The PDK used here is IHP SG13G2 with a modified .lib file: the timing, capacitance and power values were changed, while the .lef, .gds and wire RC files are unchanged. All results below are for the modified .lib, and differ from what the original PDK gives.

--- config.mk ---
export PLATFORM = ihp-sg13g2
export DESIGN_NAME = id_ex_stage
export DESIGN_NICKNAME = d
export VERILOG_FILES = /design/src/rtl/id_ex_stage_pkg.sv /design/src/rtl/id_ex_stage_fwd_select.sv /design/src/rtl/id_ex_stage.sv
export SDC_FILE = /design/constraint.sdc
export NUM_CORES = 1
export LEC_CHECK = 0
export BUFFER_PORTS_ARGS = -buffer_cell sg13g2_buf_4
export CAP_MARGIN = 20
export CELL_PAD_IN_SITES_DETAIL_PLACEMENT = 0
export CELL_PAD_IN_SITES_GLOBAL_PLACEMENT = 2
export CORE_ASPECT_RATIO = 1.75
export CORE_MARGIN = 25
export CORE_UTILIZATION = 34
export CTS_CLUSTER_SIZE = 4
export DETAILED_ROUTE_END_ITERATION = 10
export LIB_FILES = /design/modified/sg13g2_stdcell_typ_1p20V_25C.lib
export PLACE_DENSITY_LB_ADDON = 0.1
export SLEW_MARGIN = 20
export SYNTH_ARGS = -nofsm -noshare
export SYNTH_HDL_FRONTEND = slang
export SYNTH_SLANG_ARGS = --single-unit
--- constraint.sdc ---
create_clock -name clk -period 4.1 [get_ports clk]
set_input_delay 0.82 -clock clk [delete_from_list [all_inputs] [get_ports clk]]
set_output_delay 0.82 -clock clk [all_outputs]
set_load 0.03 [all_outputs]
--- src/rtl/id_ex_stage_pkg.sv ---
// Shared definitions for the ID/EX stage: ALU function groups, register-zero
// index and the downstream control bundle.
package id_ex_stage_pkg;

  localparam int unsigned SHAMT_W  = 5;
  localparam int unsigned REG_ZERO = 0;

  // ALUfun[5:4] selects the ALU unit group
  localparam logic [1:0] ALU_GRP_ADD   = 2'b00;
  localparam logic [1:0] ALU_GRP_LOGIC = 2'b01;
  localparam logic [1:0] ALU_GRP_SHIFT = 2'b10;
  localparam logic [1:0] ALU_GRP_CMP   = 2'b11;

  typedef struct packed {
    logic regwrite;
    logic memread;
    logic memwrite;
    logic memtoreg;
  } ctrl_t;

  localparam ctrl_t CTRL_NONE = '0;

  function automatic logic [5:0] alu_fun_code(input logic [1:0] grp, input logic [3:0] op);
    return {grp, op};
  endfunction

endpackage

--- src/rtl/id_ex_stage_fwd_select.sv ---
// Forwarding mux for one EX source operand; EX/MEM beats MEM/WB, $0 never forwarded.
module id_ex_stage_fwd_select
  import id_ex_stage_pkg::*;
#(
  parameter int unsigned DATA_W = 32,
  parameter int unsigned REG_W  = 5
) (
  input  logic [REG_W-1:0]  src_idx_i,
  input  logic [DATA_W-1:0] reg_data_i,
  input  logic              mem_regwrite_i,
  input  logic [REG_W-1:0]  mem_rd_i,
  input  logic [DATA_W-1:0] mem_result_i,
  input  logic              wb_regwrite_i,
  input  logic [REG_W-1:0]  wb_rd_i,
  input  logic [DATA_W-1:0] wb_result_i,
  output logic [DATA_W-1:0] fwd_c_o
);

  logic mem_hit_c;
  logic wb_hit_c;

  assign mem_hit_c = mem_regwrite_i && (mem_rd_i != REG_W'(REG_ZERO)) && (mem_rd_i == src_idx_i);
  assign wb_hit_c  = wb_regwrite_i  && (wb_rd_i  != REG_W'(REG_ZERO)) && (wb_rd_i  == src_idx_i);

  always_comb begin
    fwd_c_o = reg_data_i;
    if (mem_hit_c) begin
      fwd_c_o = mem_result_i;
    end else if (wb_hit_c) begin
      fwd_c_o = wb_result_i;
    end
  end

endmodule

--- src/rtl/id_ex_stage.sv ---
// ID/EX pipeline register with operand forwarding, load-use bubble insertion,
// stall hold and flush.
module id_ex_stage
  import id_ex_stage_pkg::*;
#(
  parameter int unsigned DATA_W = 32,
  parameter int unsigned REG_W  = 5,
  parameter int unsigned FUN_W  = 6
) (
  input  logic               clk,
  input  logic               reset,
  input  logic               stall,
  input  logic               flush,
  input  logic               id_valid,
  input  logic [DATA_W-1:0]  id_rs_data,
  input  logic [DATA_W-1:0]  id_rt_data,
  input  logic [DATA_W-1:0]  id_imm,
  input  logic [SHAMT_W-1:0] id_shamt,
  input  logic [REG_W-1:0]   id_rs,
  input  logic [REG_W-1:0]   id_rt,
  input  logic [REG_W-1:0]   id_rd,
  input  logic [FUN_W-1:0]   id_alufun,
  input  logic               id_sign,
  input  logic               id_srca_shamt,
  input  logic               id_srcb_imm,
  input  logic               id_regwrite,
  input  logic               id_memread,
  input  logic               id_memwrite,
  input  logic               id_memtoreg,
  input  logic               mem_regwrite,
  input  logic [REG_W-1:0]   mem_rd,
  input  logic [DATA_W-1:0]  mem_result,
  input  logic               wb_regwrite,
  input  logic [REG_W-1:0]   wb_rd,
  input  logic [DATA_W-1:0]  wb_result,
  output logic               hazard,
  output logic [DATA_W-1:0]  alu_a,
  output logic [DATA_W-1:0]  alu_b,
  output logic [FUN_W-1:0]   alu_fun,
  output logic               alu_sign,
  output logic               ex_valid,
  output logic [REG_W-1:0]   ex_rd,
  output logic [DATA_W-1:0]  ex_store_data,
  output logic               ex_regwrite,
  output logic               ex_memread,
  output logic               ex_memwrite,
  output logic               ex_memtoreg
);

  logic               valid_q, valid_d;
  ctrl_t              ctrl_q, ctrl_d;
  ctrl_t              id_ctrl_c;
  logic [REG_W-1:0]   rs_q, rs_d, rt_q, rt_d, rd_q, rd_d;
  logic [DATA_W-1:0]  rs_data_q, rs_data_d, rt_data_q, rt_data_d;
  logic [DATA_W-1:0]  imm_q, imm_d;
  logic [SHAMT_W-1:0] shamt_q, shamt_d;
  logic [FUN_W-1:0]   fun_q, fun_d;
  logic               sign_q, sign_d;
  logic               srca_shamt_q, srca_shamt_d;
  logic               srcb_imm_q, srcb_imm_d;
  logic [DATA_W-1:0]  fwd_rs_c, fwd_rt_c;
  logic               hazard_c;

  id_ex_stage_fwd_select #(.DATA_W(DATA_W), .REG_W(REG_W)) u_fwd_rs (
    .src_idx_i      (rs_q),
    .reg_data_i     (rs_data_q),
    .mem_regwrite_i (mem_regwrite),
    .mem_rd_i       (mem_rd),
    .mem_result_i   (mem_result),
    .wb_regwrite_i  (wb_regwrite),
    .wb_rd_i        (wb_rd),
    .wb_result_i    (wb_result),
    .fwd_c_o        (fwd_rs_c)
  );

  id_ex_stage_fwd_select #(.DATA_W(DATA_W), .REG_W(REG_W)) u_fwd_rt (
    .src_idx_i      (rt_q),
    .reg_data_i     (rt_data_q),
    .mem_regwrite_i (mem_regwrite),
    .mem_rd_i       (mem_rd),
    .mem_result_i   (mem_result),
    .wb_regwrite_i  (wb_regwrite),
    .wb_rd_i        (wb_rd),
    .wb_result_i    (wb_result),
    .fwd_c_o        (fwd_rt_c)
  );

  // Conservative load-use check: matches rt even for instructions that ignore it
  assign hazard_c = !stall && valid_q && ctrl_q.memread && (rd_q != REG_W'(REG_ZERO)) &&
                    id_valid && ((rd_q == id_rs) || (rd_q == id_rt));

  always_comb begin
    id_ctrl_c.regwrite = id_regwrite & id_valid;
    id_ctrl_c.memread  = id_memread  & id_valid;
    id_ctrl_c.memwrite = id_memwrite & id_valid;
    id_ctrl_c.memtoreg = id_memtoreg & id_valid;
  end

  always_comb begin
    valid_d      = valid_q;
    ctrl_d       = ctrl_q;
    rs_d         = rs_q;
    rt_d         = rt_q;
    rd_d         = rd_q;
    rs_data_d    = rs_data_q;
    rt_data_d    = rt_data_q;
    imm_d        = imm_q;
    shamt_d      = shamt_q;
    fun_d        = fun_q;
    sign_d       = sign_q;
    srca_shamt_d = srca_shamt_q;
    srcb_imm_d   = srcb_imm_q;
    if (flush || (!stall && hazard_c)) begin
      // bubble: clear the whole stage so nothing stale can forward or write
      valid_d      = 1'b0;
      ctrl_d       = CTRL_NONE;
      rs_d         = '0;
      rt_d         = '0;
      rd_d         = '0;
      rs_data_d    = '0;
      rt_data_d    = '0;
      imm_d        = '0;
      shamt_d      = '0;
      fun_d        = '0;
      sign_d       = 1'b0;
      srca_shamt_d = 1'b0;
      srcb_imm_d   = 1'b0;
    end else if (stall) begin
      // keep forwarded values so a producer retiring mid-stall is not lost
      rs_data_d = fwd_rs_c;
      rt_data_d = fwd_rt_c;
    end else begin
      valid_d      = id_valid;
      ctrl_d       = id_ctrl_c;
      rs_d         = id_rs;
      rt_d         = id_rt;
      rd_d         = id_rd;
      rs_data_d    = id_rs_data;
      rt_data_d    = id_rt_data;
      imm_d        = id_imm;
      shamt_d      = id_shamt;
      fun_d        = id_alufun;
      sign_d       = id_sign;
      srca_shamt_d = id_srca_shamt;
      srcb_imm_d   = id_srcb_imm;
    end
  end

  always_ff @(posedge clk or posedge reset) begin
    if (reset) begin
      valid_q      <= 1'b0;
      ctrl_q       <= CTRL_NONE;
      rs_q         <= '0;
      rt_q         <= '0;
      rd_q         <= '0;
      rs_data_q    <= '0;
      rt_data_q    <= '0;
      imm_q        <= '0;
      shamt_q      <= '0;
      fun_q        <= '0;
      sign_q       <= 1'b0;
      srca_shamt_q <= 1'b0;
      srcb_imm_q   <= 1'b0;
    end else begin
      valid_q      <= valid_d;
      ctrl_q       <= ctrl_d;
      rs_q         <= rs_d;
      rt_q         <= rt_d;
      rd_q         <= rd_d;
      rs_data_q    <= rs_data_d;
      rt_data_q    <= rt_data_d;
      imm_q        <= imm_d;
      shamt_q      <= shamt_d;
      fun_q        <= fun_d;
      sign_q       <= sign_d;
      srca_shamt_q <= srca_shamt_d;
      srcb_imm_q   <= srcb_imm_d;
    end
  end

  assign hazard        = hazard_c;
  assign alu_a         = srca_shamt_q ? DATA_W'(shamt_q) : fwd_rs_c;
  assign alu_b         = srcb_imm_q ? imm_q : fwd_rt_c;
  assign alu_fun       = fun_q;
  assign alu_sign      = sign_q;
  assign ex_valid      = valid_q;
  assign ex_rd         = rd_q;
  assign ex_store_data = fwd_rt_c;
  assign ex_regwrite   = ctrl_q.regwrite;
  assign ex_memread    = ctrl_q.memread;
  assign ex_memwrite   = ctrl_q.memwrite;
  assign ex_memtoreg   = ctrl_q.memtoreg;

endmodule

--- ihp-sg13g2_excerpts/config.mk ---
# From ihp-sg13g2/config.mk (excerpt)
# A value set with ?= is a default, which the design's own settings replace.
export DONT_USE_CELLS += \
sg13g2_lgcp_1 \
sg13g2_sighold \
sg13g2_slgcp_1 \
sg13g2_dfrbp_2
export IO_PLACER_V ?= Metal2
export IO_PLACER_H ?= Metal3
export CORE_MARGIN ?= 17.5
export PLACE_DENSITY ?= 0.65
export MIN_ROUTING_LAYER    ?= Metal2
export MAX_ROUTING_LAYER    ?= Metal5
--- ihp-sg13g2_excerpts/tech.lef ---
# From ihp-sg13g2/lef/sg13g2_tech.lef (excerpt)
LAYER Metal1
  TYPE ROUTING ;
  DIRECTION HORIZONTAL ;
  PITCH 0.42 ;
  WIDTH 0.16 ;
END Metal1
LAYER Metal2
  TYPE ROUTING ;
  DIRECTION VERTICAL ;
  PITCH 0.48 ;
  WIDTH 0.20 ;
END Metal2
LAYER Metal3
  TYPE ROUTING ;
  DIRECTION HORIZONTAL ;
  PITCH 0.42 ;
  WIDTH 0.20 ;
END Metal3
LAYER Metal4
  TYPE ROUTING ;
  DIRECTION VERTICAL ;
  PITCH 0.48 ;
  WIDTH 0.20 ;
END Metal4
LAYER Metal5
  TYPE ROUTING ;
  DIRECTION HORIZONTAL ;
  PITCH 0.42 ;
  WIDTH 0.20 ;
END Metal5
# From ihp-sg13g2/lef/sg13g2_stdcell.lef (excerpt)
SITE CoreSite
  CLASS CORE ;
  SIZE 0.48 BY 3.78 ;
END CoreSite
--- ihp-sg13g2_excerpts/setRC.tcl ---
# From ihp-sg13g2/setRC.tcl (excerpt)
# kohm/um and pF/um, for estimates until the routed wires are extracted.
set_layer_rc -layer Metal2 -resistance 2.53519E-03 -capacitance 1.69121E-04
set_layer_rc -layer Metal3 -resistance 1.54329E-03 -capacitance 1.82832E-04
set_layer_rc -layer Metal4 -resistance 6.31424E-04 -capacitance 1.66454E-04
set_layer_rc -layer Metal5 -resistance 6.84051E-04 -capacitance 8.57431E-05
set_wire_rc -signal -resistance 2.07259E-03 -capacitance 1.73072E-04
set_wire_rc -clock -resistance 2.48603E-03 -capacitance 1.44812E-04
--- ihp-sg13g2_excerpts/modified/cells.lib ---
/* modified .lib: these are not the original PDK's values */
/* Excerpt of the modified library that the flow read. Cells: for some kinds of gate, the type with
   the most instances after synthesis. It also covers part of the worst setup path after synthesis.
   Some of that path's arcs have their delay table, with only the index points near the path's slews
   and loads. Of an arc's conditions, only those that set its delay on the path are kept. Further
   tables are examples, with their first few index points only. Other cells, attributes and tables
   are omitted. */
/* /design/modified/sg13g2_stdcell_typ_1p20V_25C.lib (modified) */
library (sg13g2_stdcell_typ_1p20V_25C) {
  delay_model : table_lookup;
  capacitive_load_unit (1,pf);
  leakage_power_unit : "1pW";
  time_unit : "1ns";
  voltage_unit : "1V";
  nom_voltage : 1.2;
  power_lut_template (POWER_7x7ds1) {
    variable_1 : input_transition_time;
    variable_2 : total_output_net_capacitance;
  }
  lu_table_template (TIMING_DELAY_7x7ds1) {
    variable_1 : input_net_transition;
    variable_2 : total_output_net_capacitance;
  }
  power_lut_template (passive_POWER_7x1ds1) {
    variable_1 : input_transition_time;
  }
  cell (sg13g2_a21oi_1) {
    area : 9.072;
    cell_leakage_power : 99.595;
    pin (Y) {
      direction : "output";
      function : "!((A1*A2)+B1)";
      timing () {
        related_pin : "B1";
        timing_sense : negative_unate;
        timing_type : combinational;
        when : "(A1 * !A2)";
        cell_fall (TIMING_DELAY_7x7ds1) {
          index_1 ("0.0966, 0.174");
          index_2 ("0.0234, 0.039");
          values ( \
            "0.0964184, 0.126626", \
            "0.124015, 0.15943" \
          );
        }
      }
    }
    pin (A1) {
      direction : "input";
      capacitance : 0.00337559;
    }
    pin (A2) {
      direction : "input";
      capacitance : 0.00341543;
    }
    pin (B1) {
      direction : "input";
      capacitance : 0.00322368;
    }
  }
  cell (sg13g2_a221oi_1) {
    area : 14.5152;
    pin (Y) {
      direction : "output";
      function : "!((A1*A2)+(B1*B2)+C1)";
      timing () {
        related_pin : "A2";
        timing_sense : negative_unate;
        timing_type : combinational;
        when : "(A1 * B1 * !B2 * !C1)";
        cell_rise (TIMING_DELAY_7x7ds1) {
          index_1 ("0.0186, 0.0966");
          index_2 ("0.001, 0.0234, 0.039");
          values ( \
            "0.0948968, 0.254623, 0.364407", \
            "0.11911, 0.279842, 0.389792" \
          );
        }
      }
    }
    pin (A1) {
      direction : "input";
      capacitance : 0.00332254;
    }
    pin (A2) {
      direction : "input";
      capacitance : 0.00336277;
    }
    pin (B1) {
      direction : "input";
      capacitance : 0.00327547;
    }
    pin (B2) {
      direction : "input";
      capacitance : 0.00338306;
    }
    pin (C1) {
      direction : "input";
      capacitance : 0.00319861;
    }
  }
  cell (sg13g2_and2_1) {
    area : 9.072;
    cell_leakage_power : 233.937;
    pin (X) {
      direction : "output";
      function : "(A*B)";
      timing () {
        related_pin : "A";
        timing_sense : positive_unate;
        timing_type : combinational;
        cell_rise (TIMING_DELAY_7x7ds1) {
          index_1 ("0.0186, 0.0966");
          index_2 ("0.001, 0.0234, 0.039");
          values ( \
            "0.0596677, 0.121574, 0.160907", \
            "0.0886385, 0.151421, 0.190685" \
          );
        }
      }
      internal_power () {
        related_pin : "B";
        rise_power (POWER_7x7ds1) {
          index_1 ("0.0186, 0.0966, 0.174");
          index_2 ("0.001, 0.0234, 0.039");
          values ( \
            "0.00452938, 0.00476266, 0.00476403", \
            "0.00438648, 0.00459531, 0.00465115", \
            "0.00436045, 0.00453453, 0.00455468" \
          );
        }
      }
    }
    pin (A) {
      direction : "input";
      capacitance : 0.00221203;
    }
    pin (B) {
      direction : "input";
      capacitance : 0.00220642;
    }
  }
  cell (sg13g2_buf_1) {
    area : 7.2576;
    cell_leakage_power : 197.467;
    pin (X) {
      direction : "output";
      function : "A";
    }
    pin (A) {
      direction : "input";
      capacitance : 0.00215022;
    }
  }
  cell (sg13g2_buf_8) {
    area : 23.5872;
    pin (X) {
      direction : "output";
      function : "A";
      timing () {
        related_pin : "A";
        timing_sense : positive_unate;
        timing_type : combinational;
        cell_fall (TIMING_DELAY_7x7ds1) {
          index_1 ("0.0186, 0.0966, 0.174");
          index_2 ("0.001, 0.1872");
          values ( \
            "0.0561063, 0.11444", \
            "0.0891762, 0.148586", \
            "0.111194, 0.17253" \
          );
        }
      }
    }
    pin (A) {
      direction : "input";
      capacitance : 0.00813749;
    }
  }
  cell (sg13g2_dfrbpq_1) {
    area : 48.9888;
    cell_leakage_power : 872.982;
    pin (Q) {
      direction : "output";
      function : "IQ";
      timing () {
        related_pin : "CLK";
        timing_sense : non_unate;
        timing_type : rising_edge;
        cell_rise (TIMING_DELAY_7x7ds1) {
          index_1 ("0.0186, 0.0966");
          index_2 ("0.001, 0.0234, 0.039");
          values ( \
            "0.148496, 0.210478, 0.251628", \
            "0.184189, 0.246717, 0.287977" \
          );
        }
      }
    }
    pin (CLK) {
      direction : "input";
      capacitance : 0.00243732;
      internal_power () {
        rise_power (passive_POWER_7x1ds1) {
          index_1 ("0.0186, 0.0966, 0.174");
          values ( \
            "0.00596527, 0.00575667, 0.00577093" \
          );
        }
      }
    }
    pin (D) {
      direction : "input";
      capacitance : 0.00124927;
    }
    pin (RESET_B) {
      direction : "input";
      capacitance : 0.00447626;
    }
    ff (IQ,IQN) {
      clear : "RESET_B'";
      clocked_on : "CLK";
      next_state : "D";
    }
  }
  cell (sg13g2_inv_1) {
    area : 5.4432;
    cell_leakage_power : 110.256;
    pin (Y) {
      direction : "output";
      function : "!(A)";
      timing () {
        related_pin : "A";
        timing_sense : negative_unate;
        timing_type : combinational;
        cell_rise (TIMING_DELAY_7x7ds1) {
          index_1 ("0.0186, 0.0966");
          index_2 ("0.001, 0.0234, 0.039");
          values ( \
            "0.0150122, 0.0619747, 0.09354", \
            "0.0290784, 0.0929867, 0.12581" \
          );
        }
      }
    }
    pin (A) {
      direction : "input";
      capacitance : 0.00321154;
    }
  }
  cell (sg13g2_mux2_1) {
    area : 18.144;
    cell_leakage_power : 280.826;
    pin (X) {
      direction : "output";
      function : "(!S*A0)+(S*A1)";
      timing () {
        related_pin : "A0";
        timing_sense : positive_unate;
        timing_type : combinational;
        cell_fall (TIMING_DELAY_7x7ds1) {
          index_1 ("0.0966, 0.174");
          index_2 ("0.0234, 0.039");
          values ( \
            "0.198175, 0.234709", \
            "0.223595, 0.260417" \
          );
        }
      }
    }
    pin (A0) {
      direction : "input";
      capacitance : 0.00258591;
    }
    pin (A1) {
      direction : "input";
      capacitance : 0.00268269;
    }
    pin (S) {
      direction : "input";
      capacitance : 0.00469679;
    }
  }
  cell (sg13g2_nand2_1) {
    area : 7.2576;
    cell_leakage_power : 108.869;
    pin (Y) {
      direction : "output";
      function : "!(A*B)";
      timing () {
        related_pin : "A";
        timing_sense : negative_unate;
        timing_type : combinational;
        cell_rise (TIMING_DELAY_7x7ds1) {
          index_1 ("0.0186, 0.0966, 0.174");
          index_2 ("0.001, 0.0234");
          values ( \
            "0.0197647, 0.0755685", \
            "0.0380239, 0.112676", \
            "0.047136, 0.142078" \
          );
        }
      }
    }
    pin (A) {
      direction : "input";
      capacitance : 0.0031168;
    }
    pin (B) {
      direction : "input";
      capacitance : 0.00321637;
    }
  }
  cell (sg13g2_nor3_1) {
    area : 9.072;
    cell_leakage_power : 110.298;
    pin (Y) {
      direction : "output";
      function : "!(A+B+C)";
      timing () {
        related_pin : "A";
        timing_sense : negative_unate;
        timing_type : combinational;
        cell_rise (TIMING_DELAY_7x7ds1) {
          index_1 ("0.0186, 0.0966");
          index_2 ("0.001, 0.0234, 0.039");
          values ( \
            "0.0621809, 0.223238, 0.333835", \
            "0.0828954, 0.245417, 0.356361" \
          );
        }
      }
    }
    pin (A) {
      direction : "input";
      capacitance : 0.00280021;
    }
    pin (B) {
      direction : "input";
      capacitance : 0.0028107;
    }
    pin (C) {
      direction : "input";
      capacitance : 0.00269585;
    }
  }
  cell (sg13g2_o21ai_1) {
    area : 9.072;
    cell_leakage_power : 126.64;
    pin (Y) {
      direction : "output";
      function : "!((A1+A2)*B1)";
      timing () {
        related_pin : "A1";
        timing_sense : negative_unate;
        timing_type : combinational;
        cell_rise (TIMING_DELAY_7x7ds1) {
          index_1 ("0.0186, 0.0966");
          index_2 ("0.001, 0.0234, 0.039");
          values ( \
            "0.0808782, 0.270589, 0.400491", \
            "0.115371, 0.309799, 0.440043" \
          );
        }
      }
      internal_power () {
        related_pin : "B1";
        rise_power (POWER_7x7ds1) {
          index_1 ("0.0186, 0.0966");
          index_2 ("0.001, 0.0234");
          values ( \
            "0.00108747, 0.00141724", \
            "0.000988987, 0.00126568" \
          );
        }
      }
    }
    pin (A1) {
      direction : "input";
      capacitance : 0.00458531;
    }
    pin (A2) {
      direction : "input";
      capacitance : 0.00454322;
    }
    pin (B1) {
      direction : "input";
      capacitance : 0.0043651;
    }
  }
  cell (sg13g2_or2_1) {
    area : 9.072;
    cell_leakage_power : 111.448;
    pin (X) {
      direction : "output";
      function : "(A+B)";
      timing () {
        related_pin : "B";
        timing_sense : positive_unate;
        timing_type : combinational;
        cell_fall (TIMING_DELAY_7x7ds1) {
          index_1 ("0.0186, 0.0966");
          index_2 ("0.001, 0.0234");
          values ( \
            "0.0877366, 0.153811", \
            "0.120337, 0.187293" \
          );
        }
      }
    }
    pin (A) {
      direction : "input";
      capacitance : 0.00261688;
    }
    pin (B) {
      direction : "input";
      capacitance : 0.00243495;
    }
  }
  cell (sg13g2_or4_1) {
    area : 14.5152;
    pin (X) {
      direction : "output";
      function : "(A+B+C+D)";
      timing () {
        related_pin : "D";
        timing_sense : positive_unate;
        timing_type : combinational;
        cell_fall (TIMING_DELAY_7x7ds1) {
          index_1 ("0.0186, 0.0966");
          index_2 ("0.001, 0.0234");
          values ( \
            "0.143531, 0.231988", \
            "0.169908, 0.258725" \
          );
        }
      }
    }
    pin (A) {
      direction : "input";
      capacitance : 0.00274312;
    }
    pin (B) {
      direction : "input";
      capacitance : 0.00264698;
    }
    pin (C) {
      direction : "input";
      capacitance : 0.00261225;
    }
    pin (D) {
      direction : "input";
      capacitance : 0.00252523;
    }
  }
  cell (sg13g2_xor2_1) {
    area : 14.5152;
    cell_leakage_power : 279.074;
    pin (X) {
      direction : "output";
      function : "(A^B)";
      timing () {
        related_pin : "B";
        timing_sense : positive_unate;
        timing_type : combinational;
        when : "!A";
        cell_fall (TIMING_DELAY_7x7ds1) {
          index_1 ("0.0186, 0.0966");
          index_2 ("0.001, 0.0234, 0.039");
          values ( \
            "0.104444, 0.18302, 0.228416", \
            "0.14471, 0.225149, 0.270934" \
          );
        }
      }
    }
    pin (A) {
      direction : "input";
      capacitance : 0.00557291;
    }
    pin (B) {
      direction : "input";
      capacitance : 0.00498154;
    }
  }
}
The following results are with the modified .lib, not the original.
== Yosys cells after proc, flatten, opt, wreduce, memory -nomap -nowiden ==
Cells that the tools add are included.
Word-level totals
  register bits: 130
  bits of input ports: 210
  output and inout bits: 114
  logic and storage cells: 77
Operators by class
  equality and inequality tests: 7
  multiplexer cells: 32
  bitwise operators: 4
  reduce and logical (&&, ||, !) cells: 18
Operators with widths (number)
  two-way mux 32 bit: 12
  two-way mux 5 bit: 8
  == test 5 bit: 6
  nonzero test 5 bit: 3
  logical AND 1 bit: 12
  two-way mux 6 bit: 2
  two-way mux 1 bit: 8
  two-way mux 4 bit: 2
  AND 1 bit: 4
  logical OR 1 bit: 2
  inequality test 2 x 1 -> 1 bit (second input constant): 1
  logical NOT 1 bit: 1

== Depth between registers and ports, before layout ==
  depth in word-level cells: 9
  depth in mapped cells: 9
  gate-level depth less buffers: 6

== Modules after synthesis ==
A second synthesis with hierarchy kept.
Second synthesis, totals
  cell total of the unflattened synthesis: 860
  area, all modules: 15110.3 sq um
Modules (own cells, without submodules)
  id_ex_stage: times used 1, cells an instance 678, area each 11895.2 sq um, sequential area each 6368.5 sq um
  id_ex_stage_fwd_select: times used 2, cells an instance 91, area each 1607.6 sq um, sequential area each 0.0 sq um

== Worst setup path after synthesis ==
OpenSTA, ideal clock, no wires.
  path kind: input port to output port
  from: input port wb_rd[1]
  to: output port alu_b[10]
  arrival time: 1.925 ns
  slack: 1.355 ns
  cell stages on the path: 9
  path through: xor2_1 > buf_4 > or2_1 > or4_1 > buf_4 > buf_8 > a221oi_1 > a21oi_1 > mux2_1
On the way
  word-level cells in the longest chain between the ends: 6
Ends and longest elaborated chain
  start: declaration: line id_ex_stage.sv:34  | input logic [REG_W-1:0] wb_rd,
  nonzero test 5 bit: line id_ex_stage_fwd_select.sv:23  | assign wb_hit_c = wb_regwrite_i && (wb_rd_i != REG_W'(REG_ZERO)) && (wb_rd_i == src_idx_i);
  logical AND 1 bit: line id_ex_stage_fwd_select.sv:23
  logical AND 1 bit *: line id_ex_stage_fwd_select.sv:23
  two-way mux 32 bit *: line id_ex_stage_fwd_select.sv:29  | end else if (wb_hit_c) begin
  two-way mux 32 bit *: line id_ex_stage_fwd_select.sv:27  | if (mem_hit_c) begin
  via ex_store_data[10]: line id_ex_stage.sv:43  | output logic [DATA_W-1:0] ex_store_data,
  two-way mux 32 bit *: line id_ex_stage.sv:183  | assign alu_b = srcb_imm_q ? imm_q : fwd_rt_c;
  end: declaration: line id_ex_stage.sv:38  | output logic [DATA_W-1:0] alu_b,
Mark *: on every way through the listed nets, which the timed path passes. The rest lies on a longest branch.

== Final worst setup path ==
  from: input port wb_rd[3]
  to: output port alu_b[13]
On the way
  word-level cells in the longest chain between the ends: 6
Ends and longest elaborated chain (line)
  nonzero test 5 bit: id_ex_stage_fwd_select.sv:23
  logical AND 1 bit: id_ex_stage_fwd_select.sv:23
  logical AND 1 bit *: id_ex_stage_fwd_select.sv:23
  two-way mux 32 bit *: id_ex_stage_fwd_select.sv:29
  two-way mux 32 bit *: id_ex_stage_fwd_select.sv:27
  two-way mux 32 bit *: id_ex_stage.sv:183
Mark *: on every way between the ends. The rest lies on a longest branch, timed or not.

== Use of the excerpt's cells after synthesis ==
Instances and area
  dfrbpq_1: number 130, area of all instances 6368.5 sq um
  and2_1: number 120, area of all instances 1088.6 sq um
  nand2_1: number 111, area of all instances 805.6 sq um
  o21ai_1: number 103, area of all instances 934.4 sq um
  a21oi_1: number 98, area of all instances 889.1 sq um
  nor3_1: number 61, area of all instances 553.4 sq um
  buf_1: number 61, area of all instances 442.7 sq um
  inv_1: number 42, area of all instances 228.6 sq um
  mux2_1: number 41, area of all instances 743.9 sq um
  a221oi_1: number 38, area of all instances 551.6 sq um
  xor2_1: number 18, area of all instances 261.3 sq um
  buf_8: number 3, area of all instances 70.8 sq um
  or2_1: number 3, area of all instances 27.2 sq um
  or4_1: number 2, area of all instances 29.0 sq um
  other types (12): number 204, area of all instances 2173.6 sq um
  all cells: number 1035, area of all instances 15168.3 sq um

== Worst setup path after synthesis, arc by arc ==
OpenSTA, ideal clock, no wires.
Launch
  path kind: input port to output port
  input arrival: 0.8200 ns
Arcs
  xor2_1: pins B -> X, transitions fall -> fall, input slew 0.0000 ns, fanout 1, output load 0.0034 pF, cell delay 0.1031 ns
  buf_4: pins A -> X, transitions fall -> fall, input slew 0.0582 ns, fanout 6, output load 0.0144 pF, cell delay 0.0808 ns
  or2_1: pins B -> X, transitions fall -> fall, input slew 0.0244 ns, fanout 1, output load 0.0024 pF, cell delay 0.0943 ns
  or4_1: pins D -> X, transitions fall -> fall, input slew 0.0269 ns, fanout 1, output load 0.0034 pF, cell delay 0.1557 ns
  buf_4: pins A -> X, transitions fall -> fall, input slew 0.0442 ns, fanout 5, output load 0.0306 pF, cell delay 0.0849 ns
  buf_8: pins A -> X, transitions fall -> fall, input slew 0.0344 ns, fanout 10, output load 0.0331 pF, cell delay 0.0729 ns
  a221oi_1: pins A2 -> Y, transitions fall -> rise, input slew 0.0253 ns, fanout 2, output load 0.0080 pF, cell delay 0.1470 ns
  a21oi_1: pins B1 -> Y, transitions rise -> fall, input slew 0.1367 ns, fanout 2, output load 0.0326 pF, cell delay 0.1300 ns
  mux2_1: pins A0 -> X, transitions fall -> fall, input slew 0.1647 ns, fanout 1, output load 0.0300 pF, cell delay 0.2361 ns
End of the path
  arrival time: 1.9248 ns
  required time: 3.2800 ns
  slack: 1.3552 ns

The following results are with the modified .lib, not the original.
==> flow_summary.toml <==
[status]
status = "finished, violations left"
failed_checks = "max-fanout violations"

[setup_path]
worstSetupPathType = "primary input to output port"
worstSetupEndpointType = "output port"
critPathSlowestCell = "or4_1"
slowest_delay_ns = 0.37
worstPathRequired_ns = 3.28
critPathMaxFanout = 8
arrival_ns = 2.36
start_kind = "primary input"
path_cells = "buf_4 > nand2b_1 > nand4_1 > or4_1 > buf_1 > buf_1 > a221oi_1 > a21oi_1 > mux2_1 > buf_4"

[yosys]
synth.area.top_cells = "dfrbpq_1, a21o_1, and2_1"
synth.top_cell.area_share = 0.4199
synth_nets = 1245
synth_area_um2 = 15170
syn_inst = 1035
yosysSeqAreaShare = 0.4199
post_synth.cell_area_avg_um2 = 14.66
synth-seq-cells = 130
synth_top_area_cell = "dfrbpq_1"
synthDistinctLibCells = 26
yosysWarnings = 1

[sta]
fin_ws_ns = 0.9184
post-route-period-util = 0.7760
final.min_clock_period_ns = 3.182
fmax_mhz = 314.3
finalMaxSlewViolations = 0
hold_viol = 0
rsz0062_at_grt = "no"
setup_viol = 0
worst_pin_slew_ns = 0.5226
relSlewSlack = 0.7916
fin_setup_tns_ns = 0
fin_skew_ns = 0.009506
drv_fanout = 1

[layout]
final_cell_area_um2 = 21590
drive_above_1_share = 0.2619
final_nets = 1665
final_cell_mix = "buf_4, buf_1, dfrbpq_1"
area_delta_synth_final_pct = 42.32
diodes = 0
final_cell_count_no_fill = 1455
layout_commonest_cell = "buf_4"

[worst_hold_path]
holdCritPathClass = "flip-flop to flip-flop"

[pwr]
ir_worst_vdd_uv = 3563
power_density_nw_per_um2 = 120.6
leakage_nw = 1750

[detailed_routing]
via_count = 8871
firstDrtPassIters = 5
drc = 0
wl_per_cell_um = 36.54
wirelength_um = 53170
avgViaCountPerCell = 6.097
drtIter0Drc = 442
ant_nets = 0

[placed_design]
dp.final_hpwl_um = 44830
placedCellCount = 1404
io_buffers = 323
gp_congestion = 0.5631
dp_slack_ns = 0.9024
placed_cell_area_um2 = 20070

[cts]
root_buffer = "buf_8"
clock-sinks = 130
cts_tree = "done"
numCtsBuffers = 49
clockBufferDepth = 3
holdBufCountCts = 0
ctsResizeCount = 0
cts_setup_buffers = 0
clk_pin_slew_ns = 0.02
insertion_delay_ns = 0.33
h-tree-depth = 5

[die]
io_pins = 324
core.rowCount = 73
dieArea_um2 = 69070
start_util = 0.3460
die_w_um = 209.7
fp.coreArea_um2 = 43840
fp.dieH_um = 329.4
nWellTaps = 0

[global_route]
use_metal2 = 0.2443
grt_pass1_vias = 9479
metal4_usage = 0.0008228
grt_use_total = 0.1025
grt_pass1_wl_um = 77030
antenna_found_initial = 0
grt_start_max_net_pins = 17
grt_overflow = 0
use_metal3 = 0.1725
top_usage_layer = "Metal2"

[job]
maxCapViolations = 0
[worst paths after layout]
kind | startpoint | to | slack (ns) | cells past startpoint
setup / recovery | wb_rd[3] | alu_b[13] | 0.92 | 10
hold / removal | ex_valid | ex_valid | 0.28 | 2
setup reg to reg | ex_rd[3] | rs_data_q[19] | 2.02 | 8
hold reg to reg | ex_valid | ex_valid | 0.28 | 2
max in group asynchronous | reset | rt_q[2] | 2.49 | 6
min in group asynchronous | reset | imm_q[4] | 0.78 | 2
[cell usage after synthesis, drive strengths merged]
cell and n:
and2 120, nor4 5, a21o 88, xor2 18, nand2 111, nand4 4
a21oi 98, or2 3, and4 1, o21ai 103, nor3 61, nor2 61
or4 2, inv 42, a221oi 38, xnor2 6, nor2b 1, buf 92
mux2 41, nand2b 9, dfrbpq 130, a22oi 1
[layer usage]
layer / part of all wire / wire length (µm) / up-vias
Metal5: 0.00034 / 18 / -
Metal4: 0.025 / 1315 / 2
Metal3: 0.48 / 25480 / 180
Metal2: 0.50 / 26360 / 4170
Metal1: - / - / 4519
[report_power, final]
part           internal [W]  total, W  switching [W]
combinational      0.000184  0.000517       0.000332
sequential         0.000973  0.000997      0.0000234
clock              0.000628   0.00109       0.000461
[worst max-delay path: cells and delay by family]
kind / cells / cell delay [ns]
compound gates: 2 / 0.30
buf+inv: 4 / 0.52
mux: 1 / 0.14
simple gates: 3 / 0.57
[cell families after synthesis]
group | Yosys count | share of synthesized area
AO/OA/AOI/OAI | 328 | 0.2310
XOR/XNOR | 24 | 0.02297
buffers and inverters | 134 | 0.06782
flip-flops | 130 | 0.4199
multiplexers | 41 | 0.04904
AND/OR/NAND/NOR | 378 | 0.2093
[final cells by class]
cell class	count	area, µm²
fillers	2695	22250
multi-input cells	771	7771
flip-flops and latches	130	6369
repair buffers	461	5697
clock buffers	51	1522
inverters	42	228.6
[through the flow]
stage	hold slack, ns	power (W)	util
6_report	0.2830	0.002603	0.4924
5_1_grt	0.2985	0.002744	0.4924
2_1_floorplan	0.2924	0.001280	-
4_1_cts	0.2853	0.002624	0.4924
3_3_place_gp	0.2784	0.001523	0.4577
3_5_place_dp	0.2796	0.001524	0.4577
[flip-flops by register name, summed over array words and instances, names as in the netlist, 5 cells and up]
name / flops
rs_data_q: 32
ex_rd: 5
shamt_q: 5
rt_data_q: 32
rs_q: 5
alu_fun: 6
imm_q: 32
rt_q: 5
No activity file was read; power rests on OpenSTA's default activity.
